<file path="config.mk">
export PLATFORM = asap7
export DESIGN_NAME = inspeccion_sorter
export DESIGN_NICKNAME = d
export VERILOG_FILES = /design/src/rtl/inspeccion_pkg.sv /design/src/rtl/inspeccion_sorter_sat_counter.sv /design/src/rtl/inspeccion_sorter.sv
export SDC_FILE = /design/constraint.sdc
export NUM_CORES = 1
export LEC_CHECK = 0
export BUFFER_PORTS_ARGS = -buffer_cell BUFx4_ASAP7_75t_R
export CORE_MARGIN = 1.2
export CORE_UTILIZATION = 48
export CORNER = BC
export DETAILED_ROUTE_END_ITERATION = 7
export PLACE_DENSITY = 0.73
export SLEW_MARGIN = 0
export SYNTH_ARGS = -nofsm -noshare
export SYNTH_HDL_FRONTEND = slang
export SYNTH_SLANG_ARGS = --single-unit
export TNS_END_PERCENT = 10
</file>
<file path="constraint.sdc">
# times in ps, capacitances in fF
create_clock -name clk -period 265 [get_ports clk]
set_input_delay 39.75 -clock clk [delete_from_list [all_inputs] [get_ports clk]]
set_output_delay 39.75 -clock clk [all_outputs]
set_load 0.5 [all_outputs]
</file>
<file path="src/rtl/inspeccion_pkg.sv">
// Shared types for the inspection station: verdict codes from the inspection FSM
// and the sorter actuation states.
package inspeccion_pkg;

  typedef enum logic [1:0] {
    NADA      = 2'b00,
    AVANZAR   = 2'b01,
    RECHAZADO = 2'b10,
    APROBADO  = 2'b11
  } verdict_t;

  typedef enum logic [1:0] {
    IDLE  = 2'b00,
    EJECT = 2'b01,
    PASS  = 2'b10,
    GUARD = 2'b11
  } sorter_state_t;

  // Bits needed to hold max(p, g) - 1, never less than one.
  function automatic int timer_width(input int p, input int g);
    int m;
    m = (p > g) ? p : g;
    return (m <= 2) ? 1 : $clog2(m);
  endfunction

endpackage

</file>
<file path="src/rtl/inspeccion_sorter_sat_counter.sv">
// Saturating up-counter: counts inc pulses and holds at all-ones.
module sat_counter #(
  parameter int W = 8
) (
  input  logic         clk,
  input  logic         rst_n,
  input  logic         inc,
  output logic [W-1:0] count
);

  always_ff @(posedge clk or negedge rst_n) begin
    if (!rst_n) begin
      count <= '0;
    end else if (inc && (count != {W{1'b1}})) begin
      count <= count + W'(1);
    end
  end

endmodule

</file>
<file path="src/rtl/inspeccion_sorter.sv">
// Sorter actuator: turns inspection verdicts into timed gate pulses with a guard gap,
// buffers one verdict during an actuation and keeps saturating tallies.
module inspeccion_sorter
  import inspeccion_pkg::*;
#(
  parameter int PULSE_CYCLES = 4,
  parameter int GUARD_CYCLES = 2,
  parameter int CNT_W        = 8
) (
  input  logic             clk,
  input  logic             rst_n,
  input  logic [1:0]       E,
  output logic             motor_on,
  output logic             reject_gate,
  output logic             accept_gate,
  output logic             busy,
  output logic             overrun,
  output logic [CNT_W-1:0] approved_cnt,
  output logic [CNT_W-1:0] rejected_cnt
);

  localparam int TW = timer_width(PULSE_CYCLES, GUARD_CYCLES);
  localparam logic [TW-1:0] PULSE_LOAD = TW'(PULSE_CYCLES - 1);
  localparam logic [TW-1:0] GUARD_LOAD = TW'(GUARD_CYCLES - 1);

  sorter_state_t state;
  logic [TW-1:0] timer;
  logic          pend_valid;
  logic          pend_rej;

  // E is a per-cycle strobe with no ready: a 10/11 code is one event consumed on
  // the edge it is sampled. While an actuation runs the single pending slot absorbs
  // one event; anything beyond that is dropped and recorded in overrun.
  logic ev, ev_rej;
  logic disp_pend, disp_live, disp, disp_rej;
  logic store, drop;

  assign ev        = (E == RECHAZADO) || (E == APROBADO);
  assign ev_rej    = (E == RECHAZADO);
  assign disp_pend = pend_valid &&
                     ((state == IDLE) || ((state == GUARD) && (timer == '0)));
  assign disp_live = ev && (state == IDLE) && !pend_valid;
  assign disp      = disp_pend || disp_live;
  assign disp_rej  = disp_pend ? pend_rej : ev_rej;
  assign store     = ev && !disp_live && (!pend_valid || disp_pend);
  assign drop      = ev && !disp_live && pend_valid && !disp_pend;

  assign busy = (state != IDLE) || pend_valid;

  always_ff @(posedge clk or negedge rst_n) begin
    if (!rst_n) begin
      state       <= IDLE;
      timer       <= '0;
      reject_gate <= 1'b0;
      accept_gate <= 1'b0;
    end else if (disp) begin
      state       <= disp_rej ? EJECT : PASS;
      timer       <= PULSE_LOAD;
      reject_gate <= disp_rej;
      accept_gate <= !disp_rej;
    end else begin
      case (state)
        IDLE: begin
          reject_gate <= 1'b0;
          accept_gate <= 1'b0;
        end
        EJECT, PASS: begin
          if (timer == '0) begin
            state       <= GUARD;
            timer       <= GUARD_LOAD;
            reject_gate <= 1'b0;
            accept_gate <= 1'b0;
          end else begin
            timer <= timer - TW'(1);
          end
        end
        GUARD: begin
          if (timer == '0) begin
            state <= IDLE;
          end else begin
            timer <= timer - TW'(1);
          end
        end
        default: begin
          state       <= IDLE;
          timer       <= '0;
          reject_gate <= 1'b0;
          accept_gate <= 1'b0;
        end
      endcase
    end
  end

  always_ff @(posedge clk or negedge rst_n) begin
    if (!rst_n) begin
      pend_valid <= 1'b0;
      pend_rej   <= 1'b0;
      overrun    <= 1'b0;
      motor_on   <= 1'b0;
    end else begin
      motor_on <= (E == AVANZAR);
      if (store) begin
        pend_valid <= 1'b1;
        pend_rej   <= ev_rej;
      end else if (disp_pend) begin
        pend_valid <= 1'b0;
      end
      if (drop) begin
        overrun <= 1'b1;
      end
    end
  end

  // Tallies advance on dispatch, so dropped verdicts are never counted.
  sat_counter #(.W(CNT_W)) u_approved (
    .clk   (clk),
    .rst_n (rst_n),
    .inc   (disp && !disp_rej),
    .count (approved_cnt)
  );

  sat_counter #(.W(CNT_W)) u_rejected (
    .clk   (clk),
    .rst_n (rst_n),
    .inc   (disp && disp_rej),
    .count (rejected_cnt)
  );

endmodule

</file>
==> results.toml, run 1 <==
[sta]
slew_headroom_pct = 79.9
final_max_slew_viol_count = 0
fin_crit_ps = 220
setup_viol = 0
clock_skew_ps = 3.62
tns_ps = 0
max_freq_mhz = 4560
period_share_pct = 82.8
hold_violations = 0
rsz0062_at_grt = "false"
fin_hold_ws_ps = 4.90
tightest_slew_ps = 64.2

[synth]
synthTopCellsByArea = "DFFASRHQNx1 (49%), INVx1 (6.4%), OA21x2 (5.6%)"
syn-cell-area_um2 = 19.9
avgSynthCellArea_um2 = 0.139
synth_top_area_share_pct = 49.5
synth_warnings = 1
seq_area_frac_synth_pct = 49.5
synthTopCellsByCount = "INVx1 (29), DFFASRHQNx1 (26), OA21x2 (11)"
yosys_most_used_dff = "DFFASRHQNx1"
ys_seq_elements = 26
synthArstFlopShare_pct = 100
synth_cell_types = 27
synth_top_area_cell = "DFFASRHQNx1"
synth.most_common_cell = "INVx1"
synth_cells = 143

[placement]
gp_congestion = 0.500
dp.cells = 236
dp_hpwl_um = 263
numPortBuffers = 24

[grt]
gr-max-usage-layer = "M2"
grt_use_total_pct = 5.58
use_m3_pct = 11.3
grt_pass1_wl_um = 574
grt_overflow_total = 0
grt_use_m4_pct = 1.27
grt_pass1_vias = 1348
grt_max_degree = 27
m2_usage_pct = 12.5

[route]
drt-wirelength-per-cell_um = 1.39
drc = 0
drtIter0Drc = 10
num_vias = 1442
ant_nets = 0
first_pass_iters = 3
drt-vias-per-instance = 6.01
routed_wl_um = 333

[critical_path]
crit_arrival_ps = 244
path_buf_inv = 0
regToRegSetupSlack_ps = 45
crit_required_ps = 289
r2r_start = "state[1]$_DFFE_PN0P_"
startpoint = "state[1]$_DFFE_PN0P_"
critical_path.max_stage_delay_ps = 60
critPathLaunchType = "register"
crit_end = "u_approved.count[3]$_DFFE_PN0P_"
path_cells = "AO22x2 -> AO21x1 -> AOI21x1 -> OR4x1 -> AOI22x1"
slowest_stage = "DFFASRHQNx1"
end_kind = "register"
r2r_end = "u_approved.count[3]$_DFFE_PN0P_"
crit_fanout = 10
reg2regPathDepth = 5
cp_top_family = "compound AO/OA/AOI/OAI gates"
critical_path_class = "reg -> reg"
path_depth = 5

[finish]
final_util_pct = 62.9
layout-drive-gt1-share_pct = 24.2
n_antenna_cell = 0
fin_cells = 240
nNetsFinal = 199
area_delta_synth_final_pct = 24.9

[clock_network]
cts_tree = "built"
cts_resized = 0
htreeDepth = 1
cts.sinks = 26
postCtsHoldBufs = 0
clock_path_buffers = 2
clockRootBuffer = "BUFx2"
clk_pin_slew_worst_paths_ps = 33
insertion_delay_ps = 38
cts_buffers = 3
cts_setup_buffers = 0

[pwr]
power_per_cell_area_nw_per_um2 = 29500
ir_drop_mv = 7.93
cellLeakagePower_nw = 12.3
power_uw = 734

[die]
start_util_pct = 50.4
core_um2 = 39.6
die_h_um = 8.84
die_area_um2 = 78.2
dieWidth_um = 8.84
rows = 23
top_level_ports = 25

[run]
cap_viol_max_count = 0

[status]
status = "finished, final reports clean"

[hold_path]
worstHoldPathType = "in -> async"
## where the power goes
part           internal (mW)  switching [mW]  total (mW)
Combinational          0.197           0.173       0.370
Sequential             0.227          0.0723       0.299
Clock                 0.0179          0.0463      0.0642
Total                  0.442           0.292       0.734
## layer usage
| layer | wire, um | vias up | share of wire [%] |
|---|---|---|---|
| M7 | 0 | - | 0 |
| M1 | - | 554 | - |
| M6 | 0 | 0 | 0 |
| M4 | 18 | 23 | 5.4 |
| M3 | 169 | 81 | 51 |
| M2 | 130 | 784 | 39 |
| M5 | 14 | 0 | 4.2 |
## registers in the layout, summed over array words and instances (netlist names)
signal	count
timer	2
state	2
u_rejected.count	8
u_approved.count	8
pend_valid	1
accept_gate	1
motor_on	1
overrun	1
pend_rej	1
reject_gate	1
## layout make-up
cell class                 instances  area, um^2
sequential                        26        9.86
clock buffer                       3       0.219
timing repair buffer              24        2.45
clock inverter                     1      0.0729
tap                               46        1.34
multi-input combinational         85        8.54
inverter                          29        1.27
tie                               26        1.14
fill                             207        14.7
## placed cells by master (no fill, tap or decap)
master       instances
INVx1               29
DFFASRHQNx1         26
TIEHIx1             26
BUFx4               24
OA21x2              11
NOR2x1               9
OR3x1                9
NAND2x1              8
OR4x1                8
AO21x1               7
AOI21x1              6
AND3x1               5
AND2x2               4
AND4x1               3
OAI21x1              3
BUFx2                3
AO22x1               2
AO22x2               1
AO32x1               1
OR2x2                1
AOI22x1              1
OR5x1                1
XNOR2x1              1
AO221x1              1
OR3x2                1
OA211x2              1
NOR3x1               1
INVx3                1
## stage by stage
step | area [um^2] | worst slack, ps
CTS | 24.9 | 46.1
floorplan | 21.0 | 71.2
global placement | 24.6 | 53.0
detailed placement | 24.6 | 50.3
global route | 24.9 | 37.5
finish | 24.9 | 45.5
## worst min-delay path by stage
stage	start	to	slack, ps	cells after the start
floorplan	rst_n	accept_gate$_DFFE_PN0P_	23	0
global placement	overrun$_DFFE_PN0P_	overrun$_DFFE_PN0P_	37	1
detailed placement	overrun$_DFFE_PN0P_	overrun$_DFFE_PN0P_	37	1
CTS	rst_n	u_approved.count[2]$_DFFE_PN0P_	5	1
global route	rst_n	u_approved.count[2]$_DFFE_PN0P_	3	1
finish	rst_n	u_approved.count[2]$_DFFE_PN0P_	5	1
## worst register-to-register path, stage delays in order, from the launching register on
cell         delay, ps
DFFASRHQNx1         60
AO22x2              28
AO21x1              36
AOI21x1             36
OR4x1               35
AOI22x1             11
## kinds of logic after synthesis
family | Yosys count | share of synthesized area, %
other | 1 | 0.219
DFF | 26 | 49.5
and+or+nand+nor | 50 | 23.3
buffers and inverters | 31 | 7.46
xor gates and xnor gates | 1 | 0.878
AOI/OAI and AO/OA | 34 | 18.7
Power figures use the tool's default switching activity.
==> run 2: changes to the inputs <==
Clock period 265 ps to 220 ps, I/O delays scaled along.
==> run 2 against run 1 <==
Against the previous run: count of clock-buffer cells in the layout unchanged; wire length increased by 6.3%; flip-flop and latch count unchanged; setup slack lost 30 ps; worst hold slack better by 4.4 ps; non-clock buffer count grew 5; sequential share of layout area fell by 0.66 points; utilization increased by 1.1 points; final area rose by 1.7%; clock power is 21% higher; via count unchanged; critical path type unchanged; critical endpoint is now u_approved.count[1]$_DFFE_PN0P_; largest cell class unchanged.
==> results.toml, run 2 (synthesized netlist as in run 1, its figures left out) <==
[route]
num_vias = 1442
drc = 0
drtIter0Drc = 31
wl_m3_um = 194
drt-wirelength-per-cell_um = 1.44
ant_nets = 0
routed_wl_um = 354
wl_m2_um = 126
first_pass_iters = 4
drt-vias-per-instance = 5.89
dr_wl_m4_um = 19

[critical_path]
crit_required_ps = 245
startpoint = "state[0]$_DFFE_PN0P_"
critical_path_class = "reg -> reg"
crit_fanout = 10
crit_arrival_ps = 229
critPathLaunchType = "register"
r2r_start = "state[0]$_DFFE_PN0P_"
end_kind = "register"

[grt]
grt_pass1_wl_um = 598
grt_max_degree = 27
grt_pass1_vias = 1356
grt_use_total_pct = 5.96
grt_overflow_total = 0

[pwr]
pwr-share-clk_pct = 8.5
ir_drop_mv = 10.3
cellLeakagePower_nw = 12.6
switching_share_pct = 39.2
internal-power_uw = 551
power_per_cell_area_nw_per_um2 = 35800
power_switching_uw = 356
power_uw = 907
combinationalPowerShare_pct = 52.6
seqPwrFrac_pct = 38.9

[sta]
fin_crit_ps = 204
final_max_slew_viol_count = 0
clock_skew_ps = 3.63
setup_viol = 0
tightest_slew_ps = 55.9
tns_ps = 0
hold_violations = 0
rsz0062_at_grt = "false"
max_freq_mhz = 4900
period_share_pct = 92.8
slew_headroom_pct = 82.5

[clock_network]
cts_tree = "built"
cts_buffers = 3
cts.sinks = 26
insertion_delay_ps = 38
clock_path_buffers = 2
htreeDepth = 1
clk_pin_slew_worst_paths_ps = 33
cts_setup_buffers = 0
clockRootBuffer = "BUFx2"

[finish]
nNetsFinal = 204
layout_common_cells = "INVx1 (29), DFFASRHQNx1 (26), TIEHIx1 (26)"
final_common_cell = "INVx1"
area_delta_synth_final_pct = 27.0
final_util_pct = 64.0
final_area_um2 = 25.3
n_antenna_cell = 0
reg_top3 = "u_approved.count: 8 flops, u_rejected.count: 8 flops"
layout-drive-gt1-share_pct = 26.1
n_fill_cell = 220

[placement]
gp_congestion = 0.497
numPortBuffers = 24
dp_hpwl_um = 283
placed_area_um2 = 24.9

[run]
cap_viol_max_count = 0

[die]
die_area_um2 = 78.2
core_um2 = 39.6
dieWidth_um = 8.84
top_level_ports = 25
start_util_pct = 50.4
rows = 23
die_h_um = 8.84

[status]
status = "finished, final reports clean"

[hold_path]
worstHoldPathType = "in -> async"
run 2: cell types whose count changed in the layout (fill, tap and decap cells not counted), sizes merged:
| cell | previous run | this run |
|---|---|---|
| BUF | 27 | 32 |
run 2: per-layer routing:
| metal | vias up | share of wire (%) | GRT usage (%) |
|---|---|---|---|
| M1 | 564 | - | - |
| M2 | 781 | 36 | 12.5 |
| M3 | 74 | 55 | 13.2 |
| M4 | 23 | 5.4 | 1.06 |
| M5 | 0 | 3.7 | 1.93 |
| M6 | 0 | 0 | 0 |
| M7 | - | 0 | 0 |
run 2: final cells by class:
type	instances	area, um^2	area share [%]
Clock buffer	3	0.219	0.864
Clock inverter	1	0.0729	0.288
Inverter	29	1.27	5.01
Multi-Input combinational cell	85	8.54	33.8
Sequential cell	26	9.86	38.9
Tap cell	46	1.34	5.30
Tie cell	26	1.14	4.49
Timing Repair Buffer	29	2.87	11.3
run 2: power by group through the flow:
stage               clock [mW]  combinational (mW)  sequential [mW]
global placement             0               0.473            0.355
CTS                     0.0790               0.480            0.353
finish                  0.0775               0.477            0.353
detailed placement           0               0.478            0.359
floorplan                    0               0.352            0.347
global route            0.0836               0.504            0.361
run 2: critical path: stages, from the launching register on:
cell         delay, ps
DFFASRHQNx1         60
AO22x2              31
AO21x1              26
AOI21x1             32
OR3x1               23
XNOR2x1             17
run 2: path summary, 6_finish.rpt:
| path | endpoint | slack, ps | cells after the start |
|---|---|---|---|
| worst max register to register | u_approved.count[1]$_DFFE_PN0P_ | 16 | 5 |
| worst min-delay path | u_approved.count[2]$_DFFE_PN0P_ | 9 | 2 |
| worst max-delay path | u_approved.count[1]$_DFFE_PN0P_ | 16 | 5 |
| min in group clk | motor_on$_DFF_PN0_ | 11 | 2 |
| max in group asynchronous | u_rejected.count[4]$_DFFE_PN0P_ | 195 | 2 |
| worst min register to register | overrun$_DFFE_PN0P_ | 38 | 1 |
run 2: what timing repair did:
action                                 in CTS  in global routing
resized for setup                           0                  0
hold buffers                                1                  0
endpoints found under the hold margin      26                  0
run 2: per-stage QoR:
step                hold WS, ps  worst slack [ps]  instances
CTS                        9.11              15.5        245
floorplan                  16.1              26.2        168
detailed placement         36.8              21.5        240
finish                     9.31              15.9        245
global route               6.31              8.54        245
global placement           36.9              24.4        240
==> run 3: changes to the inputs <==
Settings changed: REMOVE_ABC_BUFFERS set to 1.
==> run 3 against run 2 <==
Against the previous run: non-clock buffer count fell by 1; final area barely moved; fmax fell by 1.4%; clock skew fell by 0.24 ps; critical path type unchanged.
==> results.toml, run 3 (synthesized netlist as in run 1, its figures left out) <==
[critical_path]
startpoint = "state[0]$_DFFE_PN0P_"
cp_top_family = "compound AO/OA/AOI/OAI gates"
slowest_stage = "DFFASRHQNx1"
path_cells = "AO22x2 -> AO21x1 -> AOI21x1 -> OR3x1 -> XNOR2x1"
r2r_start = "state[0]$_DFFE_PN0P_"
crit_arrival_ps = 231
crit_fanout = 10
reg2regPathDepth = 5
crit_required_ps = 244
critical_path_class = "reg -> reg"
path_buf_inv = 0
critPathLaunchType = "register"
end_kind = "register"
path_depth = 5
critical_path.max_stage_delay_ps = 60

[route]
first_pass_iters = 4
drt-wirelength-per-cell_um = 1.43
drt-vias-per-instance = 5.89
num_vias = 1437
drtIter0Drc = 15
wl_m3_um = 177
wl_m2_um = 140
dr_wl_m4_um = 22
routed_wl_um = 349
ant_nets = 0
drc = 0

[clock_network]
htreeDepth = 1
cts.sinks = 26
clock_path_buffers = 2
cts_setup_buffers = 0
cts_tree = "built"
clk_pin_slew_worst_paths_ps = 31
insertion_delay_ps = 37
cts_buffers = 3
clockRootBuffer = "BUFx2"

[grt]
grt_use_total_pct = 5.78
grt_pass1_vias = 1334
grt_pass1_wl_um = 591
grt_max_degree = 27
grt_overflow_total = 0

[pwr]
seqPwrFrac_pct = 38.5
internal-power_uw = 564
switching_share_pct = 38.4
combinationalPowerShare_pct = 51.7
power_per_cell_area_nw_per_um2 = 36200
cellLeakagePower_nw = 12.6
ir_drop_mv = 10.8
power_switching_uw = 352
pwr-share-clk_pct = 9.8

[finish]
n_antenna_cell = 0
area_delta_synth_final_pct = 27.1
final_util_pct = 64.0
final_common_cell = "INVx1"
layout-drive-gt1-share_pct = 25.8
n_fill_cell = 210
reg_top3 = "u_approved.count: 8 flops, u_rejected.count: 8 flops"
fin_cells = 244
layout_common_cells = "INVx1 (29), DFFASRHQNx1 (26), TIEHIx1 (26)"
nNetsFinal = 203

[sta]
setup_ws_ps = 12.9
clock_skew_ps = 3.39
final_max_slew_viol_count = 0
period_share_pct = 94.1
slew_headroom_pct = 81.4
hold_violations = 0
rsz0062_at_grt = "false"
tns_ps = 0
setup_viol = 0
tightest_slew_ps = 59.5
max_freq_mhz = 4830
fin_crit_ps = 207

[placement]
dp_hpwl_um = 276
dp.cells = 239
post-place-ws_ps = 19.4
gp_congestion = 0.504
numPortBuffers = 24

[die]
start_util_pct = 50.4
dieWidth_um = 8.84
top_level_ports = 25
die_h_um = 8.84
rows = 23
core_um2 = 39.6
die_area_um2 = 78.2

[hold_path]
worstHoldPathType = "in -> async"

[run]
cap_viol_max_count = 0

[status]
status = "finished, final reports clean"
[run 3: worst paths after layout]
| check | slack, ps | endpoint |
|---|---|---|
| worst max-delay path | 13 | u_approved.count[1]$_DFFE_PN0P_ |
| worst min-delay path | 8 | u_approved.count[2]$_DFFE_PN0P_ |
| worst max register to register | 13 | u_approved.count[1]$_DFFE_PN0P_ |
| worst min register to register | 39 | overrun$_DFFE_PN0P_ |
| max in group asynchronous | 194 | timer[0]$_DFFE_PN0P_ |
| min in group clk | 12 | motor_on$_DFF_PN0_ |
[run 3: layout make-up]
class | instances | area, um^2 | share of cell area, %
timing repair buffer | 28 | 2.78 | 11.0
tap | 46 | 1.34 | 5.30
inverter | 29 | 1.27 | 5.01
clock buffer | 4 | 0.394 | 1.55
multi-input combinational | 85 | 8.54 | 33.7
sequential | 26 | 9.86 | 38.9
tie | 26 | 1.14 | 4.49
[run 3: repair_timing]
item                      in CTS  in global routing
resized for setup              0                  0
hold buffers                   1                  0
hold endpoints to repair       4                  0
[run 3: worst reg2reg max path: cells and delay by family (launching register included)]
kind	cells	stage delay, ps
compound gates	3	91
flops	1	60
xor+xnor	1	17
simple gates	1	26
[run 3: through the flow]
| stage | power, mW | hold slack (ps) | area [um^2] |
|---|---|---|---|
| 2_1_floorplan | 0.682 | 16.1 | 20.8 |
| 3_3_place_gp | 0.825 | 37.2 | 24.9 |
| 3_5_place_dp | 0.833 | 36.9 | 24.9 |
| 4_1_cts | 0.921 | 11.1 | 25.3 |
| 5_1_grt | 0.955 | 8.61 | 25.3 |
| 6_report | 0.916 | 8.24 | 25.3 |
[run 3: power groups by stage]
| stage | sequential (mW) | clock, mW | combinational [mW] |
|---|---|---|---|
| after floorplan | 0.357 | 0 | 0.325 |
| after global placement | 0.357 | 0 | 0.469 |
| after detailed placement | 0.358 | 0 | 0.475 |
| after CTS | 0.353 | 0.0919 | 0.476 |
| after global routing | 0.360 | 0.0968 | 0.498 |
| final | 0.353 | 0.0900 | 0.474 |
[run 3: routing by layer]
layer	vias up	share of wire (%)	track usage [%]
M2	780	40	13.1
M4	22	6.3	1.59
M5	0	2.3	1.38
M7	-	0	0
M6	0	0	0
M1	562	-	-
M3	73	51	11.9
